[config.mk]
export PLATFORM = asap7
export DESIGN_NAME = inst_loader
export DESIGN_NICKNAME = d
export VERILOG_FILES = /design/src/rtl/inst_loader_pkg.sv /design/src/rtl/inst_loader_asm.sv /design/src/rtl/inst_loader.sv
export SDC_FILE = /design/constraint.sdc
export NUM_CORES = 1
export LEC_CHECK = 0
export ABC_AREA = 1
export BUFFER_PORTS_ARGS = -buffer_cell BUFx2_ASAP7_75t_R
export CORE_MARGIN = 1
export CORE_UTILIZATION = 25
export CORNER = BC
export CTS_CLUSTER_DIAMETER = 5
export DETAILED_ROUTE_END_ITERATION = 10
export SETUP_SLACK_MARGIN = 5.0
export SLEW_MARGIN = 15
export SYNTH_ARGS = -nofsm -noshare
export SYNTH_HDL_FRONTEND = slang
export SYNTH_SLANG_ARGS = --single-unit
[constraint.sdc]
# times in ps, capacitances in fF
create_clock -name clk -period 270 [get_ports clk]
set_input_delay 27 -clock clk [delete_from_list [all_inputs] [get_ports clk]]
set_output_delay 27 -clock clk [all_outputs]
set_load 0.5 [all_outputs]
[src/rtl/inst_loader_pkg.sv]
`default_nettype none
// +----------------------------------------------------------------------+
// | Module      : inst_loader_pkg                                        |
// | Description : Shared types and frame constants for the boot loader  |
// | Revision    : 1.0 - initial release                                  |
// +----------------------------------------------------------------------+
package inst_loader_pkg;

  localparam int c_LEN_W          = 16;  // frame length field width
  localparam int c_BYTES_PER_WORD = 4;   // payload bytes per memory word
  localparam int c_WORD_STRIDE    = 4;   // byte address step per word
  localparam int c_IDX_W          = 2;   // byte index width inside a word

  typedef enum logic [2:0] {
    ST_IDLE  = 3'd0,
    ST_LEN0  = 3'd1,
    ST_LEN1  = 3'd2,
    ST_DATA  = 3'd3,
    ST_WRITE = 3'd4,
    ST_CHK   = 3'd5,
    ST_DONE  = 3'd6,
    ST_ERR   = 3'd7
  } state_e;

endpackage
`default_nettype wire

[src/rtl/inst_loader_asm.sv]
`default_nettype none
// +----------------------------------------------------------------------+
// | Module      : inst_loader_asm                                        |
// | Description : Byte-to-word assembler (little-endian) with XOR check  |
// | Revision    : 1.0 - initial release                                  |
// +----------------------------------------------------------------------+
module inst_loader_asm
  import inst_loader_pkg::*;
(
  input  logic        clk,
  input  logic        reset,       // asynchronous, active-low
  input  logic        clear,       // restart assembly for a new frame
  input  logic        byte_en,     // payload byte accepted this cycle
  input  logic [7:0]  byte_in,
  output logic [31:0] word,        // assembled word, complete after the 4th byte
  output logic [7:0]  xor_acc,     // running XOR of all payload bytes
  output logic        word_ready   // 4th byte of a word is being accepted
);

  localparam logic [c_IDX_W-1:0] c_LAST_IDX = c_IDX_W'(c_BYTES_PER_WORD - 1);

  logic [31:0]        shreg_q, shreg_d;
  logic [c_IDX_W-1:0] idx_q,   idx_d;
  logic [7:0]         acc_q,   acc_d;

  // Next-state: bytes shift in from the top so the first byte ends up as the LSB
  always_comb begin
    shreg_d = shreg_q;
    idx_d   = idx_q;
    acc_d   = acc_q;
    if (clear) begin
      shreg_d = 32'd0;
      idx_d   = '0;
      acc_d   = 8'd0;
    end else if (byte_en) begin
      shreg_d = {byte_in, shreg_q[31:8]};
      idx_d   = idx_q + c_IDX_W'(1);
      acc_d   = acc_q ^ byte_in;
    end
  end

  // Assembler registers
  always_ff @(posedge clk or negedge reset) begin
    if (!reset) begin
      shreg_q <= 32'd0;
      idx_q   <= '0;
      acc_q   <= 8'd0;
    end else begin
      shreg_q <= shreg_d;
      idx_q   <= idx_d;
      acc_q   <= acc_d;
    end
  end

  assign word       = shreg_q;
  assign xor_acc    = acc_q;
  assign word_ready = byte_en && (idx_q == c_LAST_IDX);

endmodule
`default_nettype wire

[src/rtl/inst_loader.sv]
`default_nettype none
// +----------------------------------------------------------------------+
// | Module      : inst_loader                                            |
// | Description : Framed byte-stream boot loader for instruction memory  |
// | Revision    : 1.0 - initial release                                  |
// +----------------------------------------------------------------------+
module inst_loader
  import inst_loader_pkg::*;
#(
  parameter logic [31:0] BASE_ADDR = 32'h0000_0000,
  parameter int          MAX_WORDS = 256
) (
  input  logic        clk,
  input  logic        reset,       // asynchronous, active-low
  input  logic        start,
  input  logic [7:0]  rx_data,
  input  logic        rx_valid,
  output logic        rx_ready,
  output logic        mem_wr,
  output logic [31:0] mem_waddr,
  output logic [31:0] mem_wdata,
  output logic        cpu_hold,
  output logic        done,
  output logic        error,
  output logic [15:0] word_count
);

  localparam logic [c_LEN_W-1:0] c_MAX_LEN = c_LEN_W'(MAX_WORDS);

  state_e             state_q, state_d;
  logic [c_LEN_W-1:0] len_q, len_d;
  logic [c_LEN_W-1:0] word_count_q, word_count_d;
  logic               rx_ready_q, rx_ready_d;
  logic               mem_wr_q, mem_wr_d;
  logic               cpu_hold_q, cpu_hold_d;
  logic               done_q, done_d;
  logic               error_q, error_d;

  logic               w_accept;
  logic               w_start_ok;
  logic               w_data_byte;
  logic [c_LEN_W-1:0] w_len_full;
  logic               w_len_bad;
  logic [c_LEN_W-1:0] w_wc_next;
  logic [31:0]        w_asm_word;
  logic [7:0]         w_xor_acc;
  logic               w_word_ready;

  assign w_accept    = rx_valid && rx_ready_q;
  assign w_start_ok  = start && ((state_q == ST_IDLE) || (state_q == ST_DONE) ||
                                 (state_q == ST_ERR));
  assign w_data_byte = w_accept && (state_q == ST_DATA);
  assign w_len_full  = {rx_data, len_q[7:0]};
  assign w_len_bad   = (w_len_full == '0) || (w_len_full > c_MAX_LEN);
  assign w_wc_next   = word_count_q + c_LEN_W'(1);

  inst_loader_asm u_asm (
    .clk        (clk),
    .reset      (reset),
    .clear      (w_start_ok),
    .byte_en    (w_data_byte),
    .byte_in    (rx_data),
    .word       (w_asm_word),
    .xor_acc    (w_xor_acc),
    .word_ready (w_word_ready)
  );

  // FSM next state, length capture and word counter; registered outputs decode the next state
  always_comb begin
    state_d      = state_q;
    len_d        = len_q;
    word_count_d = word_count_q;
    case (state_q)
      ST_IDLE, ST_DONE, ST_ERR: begin
        if (start) begin
          state_d      = ST_LEN0;
          word_count_d = '0;
        end
      end
      ST_LEN0: begin
        if (w_accept) begin
          len_d[7:0] = rx_data;
          state_d    = ST_LEN1;
        end
      end
      ST_LEN1: begin
        if (w_accept) begin
          len_d[15:8] = rx_data;
          state_d     = w_len_bad ? ST_ERR : ST_DATA;
        end
      end
      ST_DATA: begin
        if (w_word_ready) state_d = ST_WRITE;
      end
      ST_WRITE: begin
        word_count_d = w_wc_next;
        state_d      = (w_wc_next == len_q) ? ST_CHK : ST_DATA;
      end
      ST_CHK: begin
        if (w_accept) state_d = (rx_data == w_xor_acc) ? ST_DONE : ST_ERR;
      end
      default: state_d = ST_IDLE;
    endcase

    rx_ready_d = (state_d == ST_LEN0) || (state_d == ST_LEN1) ||
                 (state_d == ST_DATA) || (state_d == ST_CHK);
    mem_wr_d   = (state_d == ST_WRITE);
    cpu_hold_d = (state_d != ST_IDLE) && (state_d != ST_DONE);
    done_d     = (state_d == ST_DONE);
    error_d    = (state_d == ST_ERR);
  end

  // State and output registers
  always_ff @(posedge clk or negedge reset) begin
    if (!reset) begin
      state_q      <= ST_IDLE;
      len_q        <= '0;
      word_count_q <= '0;
      rx_ready_q   <= 1'b0;
      mem_wr_q     <= 1'b0;
      cpu_hold_q   <= 1'b0;
      done_q       <= 1'b0;
      error_q      <= 1'b0;
    end else begin
      state_q      <= state_d;
      len_q        <= len_d;
      word_count_q <= word_count_d;
      rx_ready_q   <= rx_ready_d;
      mem_wr_q     <= mem_wr_d;
      cpu_hold_q   <= cpu_hold_d;
      done_q       <= done_d;
      error_q      <= error_d;
    end
  end

  // word_count still holds the pre-increment value during WRITE, so it addresses the current word
  assign mem_waddr  = BASE_ADDR + (32'(word_count_q) * 32'(c_WORD_STRIDE));
  assign mem_wdata  = w_asm_word;
  assign mem_wr     = mem_wr_q;
  assign rx_ready   = rx_ready_q;
  assign cpu_hold   = cpu_hold_q;
  assign done       = done_q;
  assign error      = error_q;
  assign word_count = word_count_q;

endmodule
`default_nettype wire

==> results.toml, run 1 <==
[pwr]
p_int_mw = 1.10
switching_share = 0.423
pwr-share-clk = 0.151
power.leakage_nw = 45.1
power_density_nw_per_um2 = 21300
comb_power_share = 0.490
vdd_ir_drop_max_uv = 4400
p_switching_mw = 0.807
pwr-share-seq = 0.358

[drt]
viasPerCell = 6.25
wl_per_cell_um = 1.89
first_pass_iters = 4
ant_nets = 0
drc = 0
vias = 5398
wirelength_mm = 1.63
dr.first_iter.drc_count = 133

[synthesis]
yosys.area.top_type_share = 0.428
ys_types = 31
yosys_warnings = 1
ys_seq_area_frac = 0.428
syn-mean-instance-area_um2 = 0.133
synth_cells = 544
synth_top_area_cell = "DFFASRHQNx1"
synth-seq-cells = 82
syn-cell-area_um2 = 72.6
synthTopCellsByArea = "DFFASRHQNx1 (43%), AO32x1 (7.7%), NOR2x1 (6.8%)"

[final_layout]
layout-drive-gt1-share = 0.281
nets = 747
stdcell_area_um2 = 89.3
antenna_cells = 0
num-fill-cells = 1317
area_growth_pct = 23.2
finish.utilization = 0.315

[timing]
final.setup.tns_ps = 0
fin_skew_ps = 3.15
rsz0062_at_grt = "true"
post-route-period-util = 0.964
setup_violations = 0
relSlewSlack = 0.616
slew_violations = 0
post-route-min-period_ps = 260
fin_hold_ws_ps = 3.77
fmax_mhz = 3840
finalHoldViolations = 0
tightest_slew_ps = 123
fin_ws_ps = 9.66

[cts]
cts_buffer_depth = 2
insertion_delay_ps = 49
numCtsBuffers = 9
cts_tree = "done"
htreeDepth = 3
cts_sinks = 82
cts-root-buf = "BUFx4"
clk_pin_slew_ps = 21

[floorplan]
initial_core_util = 0.256
die_w_um = 19.0
coreArea_um2 = 284
row_count = 62
dieArea_um2 = 362
boundaryPins = 97
die_h_um = 19.0

[placement]
dp_hpwl_mm = 1.18
place_congestion = 0.538
io_buffers = 80
placed_area_um2 = 84.5
place_ws_ps = 3.22

[grt]
first_global_vias = 4851
grt_start_max_net_pins = 60
grt_pass1_wl_mm = 2.55
grt.overflow.total = 0
track_usage = 0.0549

[worst_setup_path]
worst_ep_required_time_ps = 306
criticalPathCategory = "reg -> reg"
endpoint_kind = "register"
worstPathArrival_ps = 297
cp-start-kind = "register"
cp_max_fo = 5

[run_status]
status = "finished, final reports clean"

[hold_path]
hold_class = "in -> reg"

[run]
cap_violations = 0
## power groups by stage
stage               registers (mW)  logic [mW]  clock network, mW
finish                       0.683       0.935              0.288
global route                 0.693       0.989              0.306
CTS                          0.685       0.924              0.293
detailed placement           0.697       0.908                  0
global placement             0.696       0.906                  0
floorplan                    0.679       0.760                  0
## worst paths after layout
path,start,to,slack (ps),cells past startpoint
worst max-delay path,word_count[2],error,10,13
worst min-delay path,start,u_asm.idx_q[1],4,4
worst max register to register,word_count[2],error,10,13
worst min register to register,u_asm.idx_q[1],u_asm.idx_q[1],46,1
max in group asynchronous,reset,word_count[1],192,5
min in group asynchronous,reset,u_asm.word[8],7,4
## cells by family (layout without fill, tap and decap cells)
logic type      Yosys count  after routing  share of synthesized area
buf+inv                 162            262                      0.121
flops                    82             82                      0.428
other cells               2             98                    0.00121
simple gates            161            161                      0.221
xor+xnor                 21             21                     0.0464
compound gates          116            116                      0.182
## worst max-delay path, stage by stage, from the launching register on
cell         delay (ps)
DFFASRHQNx1          47
BUFx3                20
INVx3                 9
NAND2x2              16
NOR2x2               15
BUFx3                18
AOI21x1              11
INVx1                12
NAND3x1              12
NAND2x1              11
NAND3x1              13
NOR3x1               15
OAI21x1              22
AND3x1               22
## cell type report
type	count	area, µm²	area share
tie	98	4.29	0.0480
timing repair buffer	135	10.6	0.118
tap	124	3.62	0.0405
sequential	82	31.1	0.348
clock inverter	6	0.816	0.00914
clock buffer	10	0.991	0.0111
multi-input combinational	298	33.0	0.370
inverter	111	4.93	0.0552
## through the flow
stage                     instances  power, mW
after floorplan                 640       1.44
after global placement          817       1.60
after detailed placement        817       1.60
after CTS                       858       1.90
after global routing            864       1.99
final                           864       1.91
## cells in the mapped netlist, drive strengths merged
master,count
NOR2,61
AND2,7
AOI211,1
OR3,1
AO21,12
OA21,10
XOR2,12
AO22,6
OR4,3
AND3,12
AND4,3
OR2,1
NAND2,53
XNOR2,9
OA211,1
BUF,51
DFFASRHQN,82
OAI21,19
INV,111
TIEHI,1
AOI21,19
NAND3,8
TIELO,1
OR5,2
AO32,48
NOR3,10
## state kept, by name (all words and copies together) (netlist names), 2 cells and up
signal,cells
word_count,16
state_q,3
u_asm.xor_acc,8
u_asm.word,32
len_q,16
u_asm.idx_q,2
## layer usage
metal  up-vias  global-route usage  wire length [µm]
M7           -                   0                 0
M6           0                   0                 0
M3         326              0.0996               743
M4          43              0.0273               195
M5           0             0.00981                27
M1        2023                   -                 -
M2        3006               0.133               667
## cell usage in the layout, fill, tap and decap left out, drive strengths merged, types with 16 or more instances in the layout
| cell | instances |
|---|---|
| BUF | 145 |
| INV | 116 |
| DFFASRHQN | 82 |
| TIEHI | 82 |
| NOR2 | 61 |
| NAND2 | 53 |
| AO32 | 48 |
| AOI21 | 19 |
| OAI21 | 19 |
| TIELO | 16 |
## repair_timing
item	in CTS	in global routing
pin swaps	10	15
gates cloned	0	0
resized for setup	5	3
hold buffers	12	0
setup buffers	13	6
hold endpoints to repair	40	0
setup endpoints to repair	4	4
No activity file was read; power rests on OpenSTA's default activity.
==> run 2, diff against run 1 <==
Settings changed: SYNTH_HIERARCHICAL from default to 1, SYNTH_MINIMUM_KEEP_SIZE from default to 0.
==> run 2 against run 1 <==
Global-route usage decreased by 0.48 points. Worst hold slack improved by 5.0 ps. Count of clock-buffer cells in the layout decreased by 1. Highest routed layer unchanged. Clock power about the same.
==> results.toml, run 2 <==
[worst_setup_path]
worstPathArrival_ps = 306
criticalPathCategory = "reg -> reg"
worst_ep_required_time_ps = 307
cp_max_fo = 3
startpoint = "word_count[3]"
r2r-start = "word_count[3]"
cp-start-kind = "register"
endpoint_kind = "register"

[timing]
rsz0062_at_grt = "true"
finalHoldViolations = 0
post-route-min-period_ps = 269
relSlewSlack = 0.724
tightest_slew_ps = 88.3
fmax_mhz = 3720
post-route-period-util = 0.997
slew_violations = 0
fin_ws_ps = 0.908
fin_skew_ps = 3.83
setup_violations = 0
final.setup.tns_ps = 0

[drt]
dr.first_iter.drc_count = 116
first_pass_iters = 3
ant_nets = 0
drc = 0
wirelength_mm = 1.58
viasPerCell = 5.86
wl_per_cell_um = 1.74
route.m3.wl_um = 755
wl_m2_um = 654
vias = 5311
wl_m4_um = 104
routed.top_layer = "M5"

[pwr]
pwr-share-clk = 0.140
power.leakage_nw = 47.9
p_total_mw = 2.08
p_switching_mw = 0.937
power_density_nw_per_um2 = 22000
switching_share = 0.449
p_int_mw = 1.15
pwr-share-seq = 0.351
vdd_ir_drop_max_uv = 4010
comb_power_share = 0.509

[grt]
grt.overflow.total = 0
first_global_vias = 4849
grt_start_max_net_pins = 64
track_usage = 0.0500
grt_pass1_wl_mm = 2.46

[cts]
cts_buffer_depth = 2
numCtsBuffers = 9
htreeDepth = 3
cts_sinks = 82
clk_pin_slew_ps = 20
insertion_delay_ps = 49
cts-root-buf = "BUFx4"
cts_tree = "done"

[floorplan]
initial_core_util = 0.253
dieArea_um2 = 387
coreArea_um2 = 309
row_count = 65
die_w_um = 19.7
die_h_um = 19.7
boundaryPins = 97

[run_status]
status = "finished, final reports clean"

[final_layout]
final_cell_mix = "INVx1 (102), BUFx2 (90), DFFASRHQNx1 (82), TIEHIx1 (82), NOR2x1 (66)"
final_common_cell = "INVx1"
layout-drive-gt1-share = 0.290
area_growth_pct = 21.3
largest_reg_flops = 32
nets = 783
antenna_cells = 0

[synthesis]
synth-seq-cells = 82
async_reset_ff_frac = 1.00
synthTopCellsByArea = "DFFASRHQNx1 (40%), NOR2x1 (7.7%), INVx1 (5.8%)"
yosys.area.top_type_share = 0.398
ys.flop_type = "DFFASRHQNx1"
ys_types = 34
syn-mean-instance-area_um2 = 0.134
syn-cell-area_um2 = 78.1
ys_seq_area_frac = 0.398
synth_top_area_cell = "DFFASRHQNx1"
synth_cells = 584
netlist_top_cells_count = "INVx1 (104), DFFASRHQNx1 (82), NOR2x1 (69)"
synth.most_common_cell = "INVx1"
yosys_warnings = 33

[placement]
place_congestion = 0.552
place_ws_ps = 0.850
io_buffers = 80
dp_hpwl_mm = 1.22

[hold_path]
hold_class = "in -> async"

[run]
cap_violations = 0
## run 2: changes by cell type after synthesis, moves of 6 or more
cell	change
AND2x2	+13
AO21x1	+8
AO32x1	-42
BUFx2	-10
BUFx6f	+6
NOR2x1	+13
OA21x2	-8
OAI21x1	+17
OAI22x1	+26
## run 2: repair_timing
action / 4_1_cts / 5_1_grt
endpoints found under the hold margin: 31 / 0
endpoints found under the setup margin: 4 / 4
pin swaps: 16 / 12
setup buffers: 7 / 3
gates cloned: 0 / 0
hold buffers: 10 / 0
gates resized for setup: 2 / 4
## run 2: final timing paths
path	end	slack (ps)	cells past startpoint
setup / recovery	rx_ready	0.9	14
max in group asynchronous	mem_wr	235	3
min in group clk	len_q[5]	9	3
hold reg to reg	u_asm/word[6]	38	1
hold / removal	len_q[2]	9	3
setup reg to reg	rx_ready	0.9	14
## run 2: logic make-up (layout without fill, tap and decap cells)
family | count (synthesis) | in the layout | share of synthesized area
buf+inv | 160 | 257 | 0.120
xor+xnor | 22 | 22 | 0.0453
other cells | 3 | 98 | 0.00168
simple gates | 202 | 202 | 0.260
flops | 82 | 82 | 0.398
compound gates | 115 | 115 | 0.175
## run 2: layer usage
layer  track usage  up-vias
M7               0        -
M6               0        0
M5          0.0151        0
M4          0.0150       69
M3          0.0976      205
M2           0.116     2955
M1               -     2082
## run 2: through the flow
stage / std cells / util / hold slack (ps) / instance area, µm²
CTS: 903 / 0.305 / 7.64 / 94.3
finish: 906 / 0.307 / 8.78 / 94.8
global route: 906 / 0.307 / 6.16 / 94.8
detailed placement: 870 / 0.293 / 37.6 / 90.5
floorplan: 679 / - / 10.1 / 82.5
global placement: 870 / 0.293 / 37.6 / 90.5
## run 2: layout make-up
| class | instances | area [µm²] |
|---|---|---|
| tie | 98 | 4.29 |
| fill | 1473 | 214 |
| clock inverter | 7 | 1.34 |
| timing repair buffer | 131 | 10.4 |
| sequential | 82 | 31.1 |
| tap | 130 | 3.79 |
| inverter | 110 | 4.97 |
| clock buffer | 9 | 0.919 |
| multi-input combinational | 339 | 38.0 |
## run 2: power groups by stage
stage,clock [mW],combinational [mW],sequential [mW]
global placement,0,1.05,0.743
finish,0.291,1.06,0.731
detailed placement,0,1.06,0.744
global route,0.313,1.12,0.743
floorplan,0,0.909,0.728
CTS,0.299,1.07,0.732
## run 2: critical path, cell delays in order, from the launching register on
cell         delay (ps)
DFFASRHQNx1          47
BUFx3                17
NOR2x1               10
BUFx3                18
INVx1                11
NOR2x1               12
AND2x2               19
NOR2x2               10
XOR2x2               21
NAND2x1              10
NOR2x1               13
NAND3x1              17
OAI21x1              16
NAND2x2              17
AND2x4               15
==> run 3, diff against run 2 <==
Settings changed: CTS_BUF_LIST from default to BUFx8_ASAP7_75t_R BUFx16f_ASAP7_75t_R.
==> run 3 against run 2 <==
Combinational power is essentially flat. Flip-flop and latch count is the same. Via count increased by 0.13%. Cell area rose by 0.72%. Count of clock-buffer cells in the layout stayed put. Critical path depth fell by 2. Core utilization increased by 0.22 points. Clock power up 26%. Worst setup slack improved by 3.0 ps. Largest cell class unchanged.
==> results.toml, run 3 (synthesized netlist as in run 2, its figures left out) <==
[floorplan]
boundaryPins = 97
dieArea_um2 = 387
die_h_um = 19.7
die_w_um = 19.7
coreArea_um2 = 309
initial_core_util = 0.253
row_count = 65

[cts]
clk_pin_slew_ps = 14
cts_sinks = 82
htreeDepth = 3
insertion_delay_ps = 43
cts-root-buf = "BUFx8"
cts_tree = "done"
cts_buffer_depth = 2
numCtsBuffers = 9

[final_layout]
area_growth_pct = 22.2
largest_reg_flops = 32
antenna_cells = 0
stdcell_area_um2 = 95.5
final_common_cell = "INVx1"
nets = 778
layout-drive-gt1-share = 0.289
num-fill-cells = 1464
fin_cells = 901
final_cell_mix = "INVx1 (100), DFFASRHQNx1 (82), TIEHIx1 (82)"

[pwr]
p_switching_mw = 0.941
power_density_nw_per_um2 = 22600
vdd_ir_drop_max_uv = 4280
power.leakage_nw = 49.2
pwr-share-clk = 0.170
switching_share = 0.436
pwr-share-seq = 0.340
p_total_mw = 2.16
p_int_mw = 1.22
comb_power_share = 0.490

[drt]
wl_per_cell_um = 1.75
dr.first_iter.drc_count = 105
drc = 0
vias = 5318
viasPerCell = 5.90
first_pass_iters = 4
wirelength_mm = 1.58
ant_nets = 0

[placement]
place_ws_ps = 0.850
placed_area_um2 = 90.5
dp_hpwl_mm = 1.22
io_buffers = 80
placedCellCount = 870
place_congestion = 0.552

[worst_setup_path]
cp-start-kind = "register"
reg2reg_depth = 12
r2r-start = "word_count[1]"
cp_max_fo = 6
critPathCapture = "rx_ready"
criticalPathCategory = "reg -> reg"
r2r-end = "rx_ready"
cp_common_cell = "NOR2x2"
worst_ep_required_time_ps = 300
cp_cell_sequence = "NOR2x2, NAND2x2, NOR2x2, AOI21x1, NOR2x2, XOR2x2, NAND2x1, NOR2x1, NAND3x1, OAI21x1, NAND2x2, AND2x4"
worstPathArrival_ps = 296
regToRegSetupSlack_ps = 4
max_stage_delay_ps = 49
endpoint_kind = "register"
startpoint = "word_count[1]"
cpMaxStageDelayCell = "DFFASRHQNx1"

[timing]
relSlewSlack = 0.724
fin_skew_ps = 3.44
setup_violations = 0
fmax_mhz = 3760
post-route-min-period_ps = 266
final.setup.tns_ps = 0
post-route-period-util = 0.985
tightest_slew_ps = 88.2
rsz0062_at_grt = "true"
slew_violations = 0
fin_ws_ps = 3.92
finalHoldViolations = 0

[hold_path]
hold_class = "in -> async"

[run_status]
status = "finished, final reports clean"

[grt]
first_global_vias = 4832
grt.overflow.total = 0
track_usage = 0.0499
grt_start_max_net_pins = 64
grt_pass1_wl_mm = 2.46

[run]
cap_violations = 0
[run 3: cell count changes in the layout (fill, tap and decap cells not counted), sizes merged]
cell and change:
BUF -5
[run 3: cell type report]
class	count	area (µm²)	area share
repair buffers	126	10.2	0.107
inverters	110	5.00	0.0524
clock inverters	7	1.34	0.0141
clock buffers	9	1.57	0.0165
tie cells	98	4.29	0.0449
multi-input cells	339	38.2	0.400
flip-flops and latches	82	31.1	0.326
well taps	130	3.79	0.0397
[run 3: critical path: cells and delay by family, from the launching register on]
family	cells	cell delay (ps)
compound gates	2	32
xor+xnor	1	24
flops	1	49
simple gates	9	144
[run 3: through the flow]
step,util,hold WS [ps]
after floorplan,-,10.1
after global placement,0.293,37.6
after detailed placement,0.293,37.6
after CTS,0.306,4.02
after global routing,0.309,3.48
final,0.309,3.77
[run 3: worst min-delay path by stage]
stage                                to  start  cells past startpoint
after floorplan                cpu_hold  reset                      0
after global placement    u_asm/word[3]  reset                      1
after detailed placement  u_asm/word[3]  reset                      1
after CTS                 u_asm/word[3]  reset                      2
after global routing      u_asm/word[3]  reset                      2
final                     u_asm/word[3]  reset                      2
[run 3: routing by layer]
metal  vias to the layer above  routed length (µm)  global-route usage
M7                           -                   0                   0
M6                           0                   0                   0
M5                           0                  59              0.0151
M4                          68                 107              0.0161
M3                         194                 754              0.0972
M2                        2985                 656               0.115
M1                        2071                   -                   -
[run 3: timing repair]
item                       4_1_cts  5_1_grt
setup buffers                    8        6
hold buffers                     1        0
setup endpoints to repair        4        4
gates resized for setup          4        7
pin swaps                       12       26
hold endpoints to repair        19        0
[run 3: power by group through the flow]
stage | Sequential [mW] | Combinational (mW) | Clock [mW]
finish | 0.733 | 1.06 | 0.368
global route | 0.745 | 1.11 | 0.391
CTS | 0.735 | 1.06 | 0.376
detailed placement | 0.744 | 1.06 | 0
global placement | 0.743 | 1.05 | 0
floorplan | 0.728 | 0.909 | 0
